$ cat config.mk
export PLATFORM = ihp-sg13g2
export DESIGN_NAME = seq_det_sched
export DESIGN_NICKNAME = d
export VERILOG_FILES = /design/src/rtl/seq_det_sched.sv
export SDC_FILE = /design/constraint.sdc
export NUM_CORES = 1
export LEC_CHECK = 0
export ABC_AREA = 1
export BUFFER_PORTS_ARGS = -buffer_cell sg13g2_buf_4
export CAP_MARGIN = 20
export CORE_UTILIZATION = 35
export CTS_CLUSTER_DIAMETER = 100
export DETAILED_ROUTE_END_ITERATION = 8
export PLACE_DENSITY_LB_ADDON = 0.3
export SYNTH_ARGS = -nofsm -noshare
export SYNTH_HDL_FRONTEND = slang
export SYNTH_SLANG_ARGS = --single-unit
$ cat constraint.sdc
create_clock -name clk -period 1.3 [get_ports clk]
set_input_delay 0.065 -clock clk [delete_from_list [all_inputs] [get_ports clk]]
set_output_delay 0.065 -clock clk [all_outputs]
set_load 0.02 [all_outputs]
$ cat src/rtl/seq_det_sched.sv
// Round-robin scheduler sharing one serial "0110" detector between two word requesters.
// Each word is preceded by a run of '1' flush bits so the detector starts from idle.
module seq_det_sched #(
  parameter int W     = 8,
  parameter int CW    = $clog2(W+1),
  parameter int FLUSH = 3
) (
  input  logic          clk,
  input  logic          rst,
  input  logic          req0_valid_i,
  input  logic [W-1:0]  req0_data_i,
  output logic          req0_ready_o,
  input  logic          req1_valid_i,
  input  logic [W-1:0]  req1_data_i,
  output logic          req1_ready_o,
  output logic          det_x_o,
  input  logic          det_y_i,
  output logic          rsp_valid_o,
  output logic          rsp_id_o,
  output logic [CW-1:0] rsp_count_o,
  input  logic          rsp_ready_i
);

  // state   | meaning
  // S_IDLE  | waiting for a request; grant decided combinationally
  // S_FLUSH | sending FLUSH '1' bits to park the detector
  // S_SHIFT | sending word MSB-first, counting det_y hits
  // S_RESP  | holding result until rsp_ready_i
  typedef enum logic [1:0] {S_IDLE, S_FLUSH, S_SHIFT, S_RESP} state_t;

  localparam int BCW = $clog2((W > FLUSH) ? W : FLUSH);

  state_t         state_q;
  logic [W-1:0]   shreg_q;
  logic [BCW-1:0] bitcnt_q;
  logic [CW-1:0]  cnt_q;
  logic [CW-1:0]  cnt_d;
  logic           id_q;
  logic           last_grant_q;
  logic           det_x_q;
  logic           rsp_valid_q;

  logic           gnt_id;
  logic [W-1:0]   gnt_data;
  logic           in_idle;
  logic           accept;
  logic           bit_tc;

  always_comb begin
    gnt_id       = req1_valid_i & (~req0_valid_i | ~last_grant_q);
    gnt_data     = gnt_id ? req1_data_i : req0_data_i;
    // rst gates the readies so nothing looks accepted while the block is held in reset
    in_idle      = rst & (state_q == S_IDLE);
    req0_ready_o = in_idle & req0_valid_i & ~gnt_id;
    req1_ready_o = in_idle & req1_valid_i & gnt_id;
    accept       = req0_ready_o | req1_ready_o;
    bit_tc       = (bitcnt_q == '0);
    cnt_d        = (cnt_q == {CW{1'b1}}) ? cnt_q : cnt_q + 1'b1;
  end

  always_ff @(posedge clk or negedge rst) begin
    if (!rst) begin
      state_q      <= S_IDLE;
      shreg_q      <= '0;
      bitcnt_q     <= '0;
      cnt_q        <= '0;
      id_q         <= 1'b0;
      last_grant_q <= 1'b1;
      det_x_q      <= 1'b1;
      rsp_valid_q  <= 1'b0;
    end else begin
      case (state_q)
        S_IDLE: begin
          det_x_q <= 1'b1;
          if (accept) begin
            shreg_q      <= gnt_data;
            id_q         <= gnt_id;
            last_grant_q <= gnt_id;
            cnt_q        <= '0;
            bitcnt_q     <= BCW'(FLUSH - 1);
            state_q      <= S_FLUSH;
          end
        end
        S_FLUSH: begin
          if (bit_tc) begin
            det_x_q  <= shreg_q[W-1];
            shreg_q  <= {shreg_q[W-2:0], 1'b0};
            bitcnt_q <= BCW'(W - 1);
            state_q  <= S_SHIFT;
          end else begin
            det_x_q  <= 1'b1;
            bitcnt_q <= bitcnt_q - 1'b1;
          end
        end
        S_SHIFT: begin
          if (det_y_i) cnt_q <= cnt_d;
          if (bit_tc) begin
            det_x_q     <= 1'b1;
            rsp_valid_q <= 1'b1;
            state_q     <= S_RESP;
          end else begin
            det_x_q  <= shreg_q[W-1];
            shreg_q  <= {shreg_q[W-2:0], 1'b0};
            bitcnt_q <= bitcnt_q - 1'b1;
          end
        end
        S_RESP: begin
          det_x_q <= 1'b1;
          if (rsp_ready_i) begin
            rsp_valid_q <= 1'b0;
            state_q     <= S_IDLE;
          end
        end
        default: begin
          det_x_q     <= 1'b1;
          rsp_valid_q <= 1'b0;
          state_q     <= S_IDLE;
        end
      endcase
    end
  end

  assign det_x_o     = det_x_q;
  assign rsp_valid_o = rsp_valid_q;
  assign rsp_id_o    = id_q;
  assign rsp_count_o = cnt_q;

endmodule

==> impl_results.md, run 1 <==
- Startpoint class of the critical path: flop
- Max clock buf depth: 2
- Routed wl Metal3: between 1500 and 2000 microns
- Mapped Nets: 179
- CTS tree: done
- Cell count after synthesis: 157
- Root buffer cell: buf_4
- Dominant cells by area after synthesis: dfrbpq_1, nand2_1, a21oi_1
- Horiz. Die Dim: 113 microns
- Placeable core area: 5840 sq um
- Initial drt markers: 130
- Share of synthesized area occupied by flip-flops and latches: 48.7%
- Part of the power in registers: between 40 and 50%
- Ant diodes: 0
- Outcome: finished, final reports clean
- Vias in the first global route: 1163
- Overflow left after global routing: 0
- MaxCap Viol Count: 0
- Pin slew with the least headroom to its limit: 0.236 ns
- Die outline area: 12700 sq um
- Startpoint of the tightest hold check path: req1_data_i[0]
- Portion of synthesized cell area occupied by the leading cell type: roughly half
- Fraction of power consumed by combinational cells: 40.5%
- Beginning of the worst register-to-register path: state_q[0]$_DFFE_PN0P_
- Clock transition at the register clock pins on the worst setup and hold paths after CTS: about 0.040 ns
- CP Data Arrival Time: 1.20 ns
- Standard-cell row count: 20
- Leak: 0.210 uW
- Vias per cell: approximately 5.6
- Capturing element type of the critical path: flop
- DRC violation count after routing: 0
- Number of top-level pins: 31
- Total of endpoints with negative setup slack in the final report: 0
- Die height: 113 microns
- Clock power frac: roughly a tenth
- Max stage delay on crit path: 0.23 ns
- Ys Warns: 1
- Unrepaired setup endpoints after global routing: no
- CP Max Fanout: 6
- Starting Density: 36.1%
- Launching element of the worst setup path: state_q[0]$_DFFE_PN0P_
- Net Sw Power: 968 uW
- Final weighted congestion of routability-driven global placement: 0.540
- Final setup TNS: 0 ns
- Setup slack after layout: 0.174 ns
- Router iterations before antenna repair: 4
- Critical path required time: about 1.4 ns
- Cell Area, Synth: 2110 sq um
- Int Pwr: 1950 uW
- Slowest-stage cell, CP: dfrbpq_1
- DR WL Metal4: about 70 microns
- Post-synth top flop: dfrbpq_1
- Final period util: 86.6%
- Number of max-slew violations in the final report: 0
- Filler-free cell count of the finished design: 202
- Wire length of the first global-routing pass: 6730 microns
- Cell taking the most area after synthesis: dfrbpq_1
- Most numerous cell types in the synthesized netlist: nand2_1, a21oi_1, dfrbpq_1, inv_1, nor2_1
- Worst path most repeated cell: nand2_1
- Worst-case vdd ir drop: ~7 mV
- Num Clock Sinks: 21
- Fmax: roughly 0.9 GHz
- Largest net degree at the start of global routing: 9
- Half-perimeter wire length after detailed placement: approximately 3400 microns
- Flip-flop and latch count after synthesis: 21
- Number of nets in the finished design: between 200 and 250
- Max_slew headroom: 90.6%
- Wire length on Metal2: 2190 microns
- Switch share: 33.1%
- Total detailed-routing wirelength: between 4000 and 5000 microns
- Final clock skew: 0.00329 ns
- Number of hold violations in the final report: 0
- Antenna violations before repair: 0
- Average footprint of a synthesized cell: 13.5 sq um
- Wire length per cell: 20.7 microns
- Clock insertion delay at the later pin of the skew report: 0.19 ns
- Most frequently used cell type in the post-synthesis netlist: nand2_1
- Pins over their fanout limit: 0
- Fraction of layout instances using a drive strength above 1: about a fifth
- Dpl cells: 194
- Distinct cells, synth: 18
- Worst setup path category: flop to flop
- Total of buffers placed on input and output ports: 30
- Total number of vias: 1137
- # Taps: 0
- Final period demand of the worst path: 1.13 ns
- Relative area change from synthesis to final layout: 27.4%
- Worst slack, placed: ~0.16 ns
- Worst Hold Class: input pin to flop
- TritonCTS buffer count: 5
- Critical-path cell list: inv_1 > nand2_2 > nand2_1 > buf_1 > buf_1 > a21oi_1 > a21oi_1 > nand2_1 > nand2_1
- Residual antenna-violating net count after detailed routing: 0
- Cell Pwr Density: 1090 nW/um^2
- H-tree depth reported by CTS: 2
- Tot GR Track Use: 4.94%
-- state kept, by name, summed over array words and instances, names as in the netlist --
signal and cells:
bitcnt_q 3, det_x_o 1, last_grant_q 1, rsp_count_o 4, rsp_id_o 1, rsp_valid_o 1, shreg_q 8, state_q 2
-- routing by layer --
metal	global-route usage [%]	share of wire, %	vias up
Metal2	12.5	52	514
Metal5	0	0	-
Metal4	0	1.7	0
Metal1	-	-	611
Metal3	7.86	46	12
-- worst paths after layout --
kind	endpoint	slack, ns	cells past startpoint
min reg2reg	det_x_o$_DFF_PN1_	0.27	1
min	shreg_q[0]$_DFFE_PN0P_	0.12	5
max	shreg_q[5]$_DFFE_PN0P_	0.17	9
max reg2reg	shreg_q[5]$_DFFE_PN0P_	0.17	9
max in group asynchronous	state_q[0]$_DFFE_PN0P_	0.71	3
min in group asynchronous	bitcnt_q[0]$_DFFE_PN0P_	0.29	2
-- layout make-up --
type	instances	area (sq um)
fillers	369	3150
multi-input cells	119	989
inverters	14	76.2
flip-flops and latches	21	1030
clock inverters	3	16.3
repair buffers	40	508
clock buffers	5	72.6
-- metrics by stage --
stage	hold WS, ns	instance area, sq um	power, uW	utilization [%]
after detailed placement	0.254	2600	2640	44.5
after global placement	0.249	2600	2600	44.5
after global routing	0.134	2690	3140	46.1
after floorplan	0.162	2110	2220	-
final	0.125	2690	2920	46.1
after CTS	0.118	2690	2940	46.0
-- layout by cell type (no fill, tap or decap) --
| cell type | count |
|---|---|
| inv_1 | 17 |
| nor2_2 | 3 |
| a21oi_1 | 23 |
| nand2_1 | 51 |
| buf_1 | 10 |
| nor2b_2 | 1 |
| xor2_1 | 1 |
| buf_4 | 35 |
| nor2_1 | 12 |
| nor3_1 | 4 |
| nand4_1 | 1 |
| nor2b_1 | 2 |
| nand2_2 | 2 |
| a21o_1 | 1 |
| o21ai_1 | 6 |
| or2_1 | 1 |
| dfrbpq_1 | 21 |
| nand3_1 | 6 |
| nand2b_1 | 5 |
-- what timing repair did --
item                       in CTS  in global routing
gates resized for setup         0                  1
setup endpoints to repair       0                  5
setup buffers                   0                  0
hold buffers                    0                  0
-- cells by family after synthesis --
family	Yosys count	synth area share (%)
simple gates	88	32.9
compound gates	30	13.1
flops	21	48.7
buf+inv	17	4.64
xor+xnor	1	0.687
-- power groups by stage --
stage	registers [uW]	logic (uW)	clock network, uW
2_1_floorplan	1470	755	0
3_3_place_gp	1450	1160	0
3_5_place_dp	1450	1180	0
4_1_cts	1450	1190	304
5_1_grt	1470	1340	332
6_report	1440	1180	296
-- worst max-delay path, delay by kind of cell, from the launching register on --
kind / cells / cell delay (ns)
AO/OA/AOI/OAI: 2 / 0.15
buffers and inverters: 3 / 0.38
flip-flops: 1 / 0.23
AND/OR/NAND/NOR: 4 / 0.26
No activity file was read; power rests on OpenSTA's default activity.
==> inputs of run 2 (changes only) <==
--- a/config.mk
+++ b/config.mk
@@ -5,7 +5,7 @@
 export SDC_FILE = /design/constraint.sdc
 export NUM_CORES = 1
 export LEC_CHECK = 0
-export ABC_AREA = 1
+export ABC_AREA = 0
 export BUFFER_PORTS_ARGS = -buffer_cell sg13g2_buf_4
 export CAP_MARGIN = 20
 export CORE_UTILIZATION = 35
==> run 2 against run 1 <==
Cell area is 5.2% higher; routed wire length rose by 6.6%; global-route usage fell by 0.11 points; setup slack improved by 0.016 ns; power down 2.5%; synthesized cell count decreased by 3.2%; highest routed layer unchanged; clock power barely moved; largest power group unchanged; utilization down 2.1 points.
==> impl_results.md, run 2 <==
- MaxCap Viol Count: 0 (unchanged)
- Critical-path cell list: nor3_2 > mux2_2 > a21oi_2 > mux2_1 (was inv_1 > nand2_2 > nand2_1 > buf_1 > buf_1 > a21oi_1 > a21oi_1 > nand2_1 > nand2_1)
- Cell Area, Synth: 2320 sq um (was 2110 sq um)
- Antenna violations before repair: 0 (unchanged)
- Number of top-level pins: 31 (unchanged)
- Most frequently used cell type in the post-synthesis netlist: o21ai_1 (was nand2_1)
- Final period demand of the worst path: 1.11 ns (was 1.13 ns)
- Max clock buf depth: 2 (unchanged)
- Standard-cell row count: 21 (was 20)
- Final clock skew: 0.00205 ns (was 0.00329 ns)
- Overflow left after global routing: 0 (unchanged)
- Total of endpoints with negative setup slack in the final report: 0 (unchanged)
- Fmax: 0.900 GHz (was 0.888 GHz)
- Initial drt markers: 67 (was 130)
- Ant diodes: 0 (unchanged)
- Area occupied by multi-input gates: 1100 sq um (was 989 sq um)
- Unrepaired setup endpoints after global routing: no (unchanged)
- TritonCTS buffer count: 5 (unchanged)
- Wire length per cell: 22.9 microns (was 20.7 microns)
- CP Max Fanout: 8 (was 6)
- Basic-gate share of the synthesized area counting and, or, nand and nor cells: 17.6% (was 32.9%)
- Cell count after synthesis: 152 (was 157)
- R2r worst-path depth: 4 (was 9)
- Largest net degree at the start of global routing: 9 (unchanged)
- Half-perimeter wire length after detailed placement: 3680 microns (was 3450 microns)
- Average footprint of a synthesized cell: 15.3 sq um (was 13.5 sq um)
- Horiz. Die Dim: 116 microns (was 113 microns)
- Largest register FFs: 8 (unchanged)
- Number of max-slew violations in the final report: 0 (unchanged)
- Residual antenna-violating net count after detailed routing: 0 (unchanged)
- Clock transition at the register clock pins on the worst setup and hold paths after CTS: 0.04 ns (about the same)
- Final period util: 85.4% (was 86.6%)
- Final setup TNS: 0 ns (unchanged)
- Largest family of logic cells by synthesized area: compound AO/OA/AOI/OAI gates (was simple AND/OR/NAND/NOR gates)
- Post-synth top flop: dfrbpq_1 (unchanged)
- Relative area change from synthesis to final layout: 22.0% (was 27.4%)
- CP Data Arrival Time: 1.18 ns (was 1.20 ns)
- Cell Pwr Density: 1010 nW/um^2 (was 1090 nW/um^2)
- Startpoint of the tightest hold check path: det_y_i (was req1_data_i[0])
- Setup bufs post-CTS: 0 (unchanged)
- Worst slack, placed: 0.185 ns (was 0.160 ns)
- Distinct cells, synth: 26 (was 18)
- Largest Register: shreg_q (unchanged)
- Worst hold endpoint: rsp_count_o[0]$_DFFE_PN0P_ (was shreg_q[0]$_DFFE_PN0P_)
- Most numerous cell types in the synthesized netlist: o21ai_1, dfrbpq_1, inv_1, a21oi_1, and2_1 (was nand2_1, a21oi_1, dfrbpq_1, inv_1, nor2_1)
- Combined buffer and inverter count along the critical path: 0 (was 3)
- Worst setup path category: flop to flop (unchanged)
- Vias per cell: 6.14 (was 5.63)
- Mapped Nets: 174 (was 179)
- Startpoint class of the critical path: flop (unchanged)
- Most frequent cells in the layout: buf_4, o21ai_1, dfrbpq_1 (was nand2_1, buf_4, a21oi_1)
- Slowest-stage cell, CP: dfrbpq_1 (unchanged)
- Max_slew headroom: 86.9% (was 90.6%)
- FF-to-FF End: shreg_q[4]$_DFFE_PN0P_ (was shreg_q[5]$_DFFE_PN0P_)
- H-tree depth reported by CTS: 2 (unchanged)
- Dpl cells: 187 (was 194)
- # Taps: 0 (unchanged)
- DRC violation count after routing: 0 (unchanged)
- Flip-flop and latch count after synthesis: 21 (unchanged)
- Most frequent standard cell in the layout excluding fill and tap cells: buf_4 (was nand2_1)
- Tot GR Track Use: 4.83% (was 4.94%)
- Setup slack after layout: 0.189 ns (was 0.174 ns)
- Cell taking the most area after synthesis: dfrbpq_1 (unchanged)
- Launching element of the worst setup path: bitcnt_q[0]$_DFFE_PN0P_ (was state_q[0]$_DFFE_PN0P_)
- Capturing element type of the critical path: flop (unchanged)
- Leak: 0.239 uW (was 0.210 uW)
- Worst Hold Class: input pin to flop (unchanged)
- Total number of vias: 1198 (was 1137)
- Dominant cells by area after synthesis: dfrbpq_1, o21ai_1, a21oi_1 (was dfrbpq_1, nand2_1, a21oi_1)
- CTS tree: done (unchanged)
- Root buffer cell: buf_4 (unchanged)
- Share of synthesized area occupied by flip-flops and latches: 44.3% (was 48.7%)
- Clock insertion delay at the later pin of the skew report: 0.19 ns (about the same)
- Top Family by Delay on Critical Path: multiplexers (was buffers and inverters)
- Num Clock Sinks: 21 (unchanged)
- Total of buffers placed on input and output ports: 30 (unchanged)
- Number of hold violations in the final report: 0 (unchanged)
- Total detailed-routing wirelength: 4470 microns (was 4190 microns)
- Pins over their fanout limit: 0 (unchanged)
- Max stage delay on crit path: 0.25 ns (was 0.23 ns)
- Portion of synthesized cell area occupied by the leading cell type: 44.3% (was 48.7%)
- Worst-case vdd ir drop: 5.53 mV (was 7.16 mV)
- Register Area: 1030 sq um (unchanged)
- Setup slack on the worst flop-to-flop path: 0.19 ns (was 0.17 ns)
- Proportion of synthesized area in mux cells: 6.33% (was 0%)
- Starting Density: 36.0% (was 36.1%)
- Wire length of the first global-routing pass: 7470 microns (was 6730 microns)
- Number of cells on the worst hold path: 3 (was 5)
- Cell area after placement: 2740 sq um (was 2600 sq um)
- Number of fill cells in the layout: 407 (was 369)
- Die outline area: 13600 sq um (was 12700 sq um)
- Post-cts repair resize count: 0 (unchanged)
- XOR/XNOR share of the synthesized area: 1.25% (was 0.687%)
- Fraction of layout instances using a drive strength above 1: 20.5% (was 20.3%)
- Compound-Gate Fraction of Synth Area: 22.4% (was 13.1%)
- Die height: 116 microns (was 113 microns)
- Filler-free cell count of the finished design: 195 (was 202)
- Final weighted congestion of routability-driven global placement: 0.539 (was 0.540)
- Design area: 2830 sq um (was 2690 sq um)
- Pin slew with the least headroom to its limit: 0.328 ns (was 0.236 ns)
- Count of hold-fix buffers inserted at cts: 0 (unchanged)
- Router iterations before antenna repair: 4 (unchanged)
- Critical path required time: 1.37 ns (about the same)
- Number of nets in the finished design: 216 (was 223)
- Beginning of the worst register-to-register path: bitcnt_q[0]$_DFFE_PN0P_ (was state_q[0]$_DFFE_PN0P_)
- Ys Warns: 1 (unchanged)
- Placeable core area: 6440 sq um (was 5840 sq um)
- Vias in the first global route: 1218 (was 1163)
- Outcome: finished, final reports clean (unchanged)
## run 2: changes by cell type in the layout (fill, tap and decap cells not counted), sizes merged, moves of 7 or more
cell | before | now
a21oi | 23 | 16
a22oi | 0 | 7
and2 | 0 | 9
mux2 | 0 | 8
nand2 | 53 | 8
nor2 | 15 | 5
o21ai | 6 | 26
## run 2: power by group
part / internal, uW / switching (uW) / total [uW]
sequential: 1260 / 140 / 1400
combinational: 561 / 589 / 1150
clock: 149 / 149 / 298
## run 2: cell type report
cell class,count,share of cell area (%)
inverter,17,3.27
clock buffer,5,2.56
clock inverter,3,0.577
sequential,21,36.3
timing repair buffer,41,18.3
multi-input combinational,108,39.0
## run 2: metrics by stage
step	power, uW	util [%]	hold slack, ns
6_report	2850	44.0	0.0658
2_1_floorplan	2340	-	0.162
5_1_grt	3050	44.0	0.0483
3_3_place_gp	2530	42.6	0.253
3_5_place_dp	2570	42.6	0.241
4_1_cts	2880	44.0	0.0561
## run 2: layer usage
layer	share of wire [%]	wire, microns	vias up	GRT usage [%]
Metal1	-	-	632	-
Metal2	50	2220	541	11.9
Metal3	47	2090	25	7.91
Metal4	3.4	153	0	0
Metal5	0	0	-	0
## run 2: cell families after synthesis
family                    count (synthesis)
AOI/OAI and AO/OA                        53
xor gates and xnor gates                  2
buffers and inverters                    23
DFF                                      21
muxes                                     8
and+or+nand+nor                          45
## run 2: worst max path at each step
stage                                   end  slack (ns)  cells after the start
floorplan            shreg_q[1]$_DFFE_PN0P_        0.22                      4
global placement     shreg_q[6]$_DFFE_PN0P_        0.21                      4
detailed placement   shreg_q[5]$_DFFE_PN0P_        0.18                      4
CTS                  shreg_q[5]$_DFFE_PN0P_        0.17                      4
global route        bitcnt_q[1]$_DFFE_PN0P_        0.11                      6
finish               shreg_q[4]$_DFFE_PN0P_        0.19                      4
## run 2: worst reg2reg max path, stage delays in order, from the launching register on
cell      delay, ns
dfrbpq_1       0.25
nor3_2         0.14
mux2_2         0.21
a21oi_2        0.19
mux2_1         0.21
==> inputs of run 3 (changes only) <==
--- a/config.mk
+++ b/config.mk
@@ -8,10 +8,13 @@
 export ABC_AREA = 0
 export BUFFER_PORTS_ARGS = -buffer_cell sg13g2_buf_4
 export CAP_MARGIN = 20
+export CORE_MARGIN = 20
 export CORE_UTILIZATION = 35
+export CTS_BUF_LIST = sg13g2_buf_2 sg13g2_buf_4 sg13g2_buf_8
 export CTS_CLUSTER_DIAMETER = 100
 export DETAILED_ROUTE_END_ITERATION = 8
 export PLACE_DENSITY_LB_ADDON = 0.3
+export SETUP_SLACK_MARGIN = 0.15
 export SYNTH_ARGS = -nofsm -noshare
 export SYNTH_HDL_FRONTEND = slang
 export SYNTH_SLANG_ARGS = --single-unit
==> run 3 against run 2 <==
Power grew 3.6%; critical path depth increased by 1; hold slack got worse by 0.0034 ns; flip-flop and latch count unchanged; routed wire length up 2.1%; cell area is 2.2% higher; clock power about the same; non-clock buffer count is 5 higher; die area up 8.8%; critical path type unchanged; highest routed layer unchanged.
==> impl_results.md, run 3 (synthesis results as in run 2) <==
- Filler-free cell count of the finished design: 200 (was 195)
- Most frequent standard cell in the layout excluding fill and tap cells: buf_4 (unchanged)
- Worst Hold Class: input pin to asynchronous set/reset pin (was input pin to flop)
- Worst setup path category: flop to flop (unchanged)
- DRC violation count after routing: 0 (unchanged)
- Tot Pwr: 2950 uW (was 2850 uW)
- Half-perimeter wire length after detailed placement: 3800 microns (was 3680 microns)
- MaxCap Viol Count: 0 (unchanged)
- Critical path required time: 1.38 ns (was 1.37 ns)
- Wire length per cell: 22.8 microns (was 22.9 microns)
- Final period demand of the worst path: 1.05 ns (was 1.11 ns)
- Pins over their fanout limit: 0 (unchanged)
- Total of buffers placed on input and output ports: 30 (unchanged)
- Unrepaired setup endpoints after global routing: no (unchanged)
- Number of nets in the finished design: 221 (was 216)
- Routed wl Metal3: 2150 microns (was 2090 microns)
- Cell area after placement: 2750 sq um (was 2740 sq um)
- Dpl cells: 188 (was 187)
- Placeable core area: 6130 sq um (was 6440 sq um)
- Outcome: finished, final reports clean (unchanged)
- Final clock skew: 0.00388 ns (was 0.00205 ns)
- Most frequent cells in the layout: buf_4, o21ai_1, dfrbpq_1 (unchanged)
- Starting Density: 37.8% (was 36.0%)
- # Taps: 0 (unchanged)
- Number of hold violations in the final report: 0 (unchanged)
- Die height: 121 microns (was 116 microns)
- Worst-case vdd ir drop: 9.00 mV (was 5.53 mV)
- Num Clock Sinks: 21 (unchanged)
- CTS tree: done (unchanged)
- Die outline area: 14700 sq um (was 13600 sq um)
- Cell Pwr Density: 1020 nW/um^2 (was 1010 nW/um^2)
- Clock transition at the register clock pins on the worst setup and hold paths after CTS: 0.04 ns (about the same)
- Fraction of layout instances using a drive strength above 1: 22.0% (was 20.5%)
- Number of top-level pins: 31 (unchanged)
- Router iterations before antenna repair: 4 (unchanged)
- Total detailed-routing wirelength: 4560 microns (was 4470 microns)
- Final weighted congestion of routability-driven global placement: 0.463 (was 0.539)
- Horiz. Die Dim: 121 microns (was 116 microns)
- Pin slew with the least headroom to its limit: 0.312 ns (was 0.328 ns)
- Initial drt markers: 68 (was 67)
- Most heavily used metal layer in global routing: Metal2 (unchanged)
- Max_slew headroom: 87.5% (was 86.9%)
- Tot GR Track Use: 4.54% (was 4.83%)
- Antenna violations before repair: 0 (unchanged)
- Overflow left after global routing: 0 (unchanged)
- Fmax: 0.956 GHz (was 0.900 GHz)
- Largest Register: shreg_q (unchanged)
- CP Max Fanout: 8 (unchanged)
- Capturing element type of the critical path: flop (unchanged)
- Standard-cell row count: 20 (was 21)
- Number of max-slew violations in the final report: 0 (unchanged)
- Final setup TNS: 0 ns (unchanged)
- Wire length on Metal2: 2330 microns (was 2220 microns)
- Final period util: 80.5% (was 85.4%)
- Clock insertion delay at the later pin of the skew report: 0.20 ns (was 0.19 ns)
- CP Data Arrival Time: 1.12 ns (was 1.18 ns)
- Total number of vias: 1194 (was 1198)
- Largest net degree at the start of global routing: 9 (unchanged)
- Metal2 usage: 11.1% (was 11.9%)
- Root buffer cell: buf_4 (unchanged)
- Largest register FFs: 8 (unchanged)
- Vias in the first global route: 1186 (was 1218)
- H-tree depth reported by CTS: 2 (unchanged)
- Count of hold-fix buffers inserted at cts: 0 (unchanged)
- Vias per cell: 5.97 (was 6.14)
- Max clock buf depth: 2 (unchanged)
- Relative area change from synthesis to final layout: 24.7% (was 22.0%)
- Metal4 Track Usage GR: 0% (unchanged)
- Wire length of the first global-routing pass: 7170 microns (was 7470 microns)
- DR WL Metal4: 83 microns (was 153 microns)
- Ant diodes: 0 (unchanged)
- Leak: 0.217 uW (was 0.239 uW)
- Design area: 2890 sq um (was 2830 sq um)
- Startpoint class of the critical path: flop (unchanged)
- Metal3 track demand over resource in global routing: 7.48% (was 7.91%)
- Residual antenna-violating net count after detailed routing: 0 (unchanged)
- Total of endpoints with negative setup slack in the final report: 0 (unchanged)
- TritonCTS buffer count: 5 (unchanged)
run 3: changes by cell type in the layout (fill, tap and decap cells not counted), sizes merged:
cell  before  now
buf       46   51
run 3: what timing repair did:
item / 4_1_cts / 5_1_grt
resized for setup: 0 / 3
setup buffers: 0 / 4
endpoints found under the setup margin: 0 / 14
run 3: layout make-up:
type	count	area (sq um)
Multi-Input combinational cell	108	1110
Clock buffer	5	72.6
Inverter	17	92.5
Clock inverter	3	16.3
Sequential cell	21	1030
Timing Repair Buffer	46	577
Fill cell	382	3240
run 3: routing by layer:
layer	part of all wire, %	vias up
Metal1	-	639
Metal4	1.8	0
Metal2	51	529
Metal3	47	26
Metal5	0	-
run 3: power by group:
part	internal (uW)	switching (uW)	total, uW
combinational	636	611	1250
sequential	1260	143	1410
clock	149	151	300
total	2050	905	2950
run 3: path summary, 6_finish.rpt:
check | to | cells after the start | slack, ns | from
setup reg to reg | shreg_q[2]$_DFFE_PN0P_ | 5 | 0.25 | bitcnt_q[0]$_DFFE_PN0P_
setup / recovery | shreg_q[2]$_DFFE_PN0P_ | 5 | 0.25 | bitcnt_q[0]$_DFFE_PN0P_
hold / removal | state_q[1]$_DFFE_PN0P_ | 1 | 0.06 | rst
max in group asynchronous | shreg_q[3]$_DFFE_PN0P_ | 3 | 0.79 | rst
min in group clk | rsp_count_o[0]$_DFFE_PN0P_ | 3 | 0.06 | det_y_i
hold reg to reg | det_x_o$_DFF_PN1_ | 1 | 0.27 | shreg_q[7]$_DFFE_PN0P_
run 3: worst max-delay path, stage by stage, from the launching register on:
cell	delay, ns
dfrbpq_1	0.25
nor3_2	0.13
mux2_2	0.21
a21oi_2	0.08
buf_8	0.10
mux2_1	0.16
run 3: metrics by stage:
step | setup WS (ns) | util (%) | hold slack, ns
final | 0.254 | 47.2 | 0.0624
after global routing | 0.171 | 47.2 | 0.0484
after CTS | 0.181 | 46.2 | 0.0545
after detailed placement | 0.193 | 44.8 | 0.256
after global placement | 0.248 | 44.8 | 0.250
after floorplan | 0.215 | - | 0.162
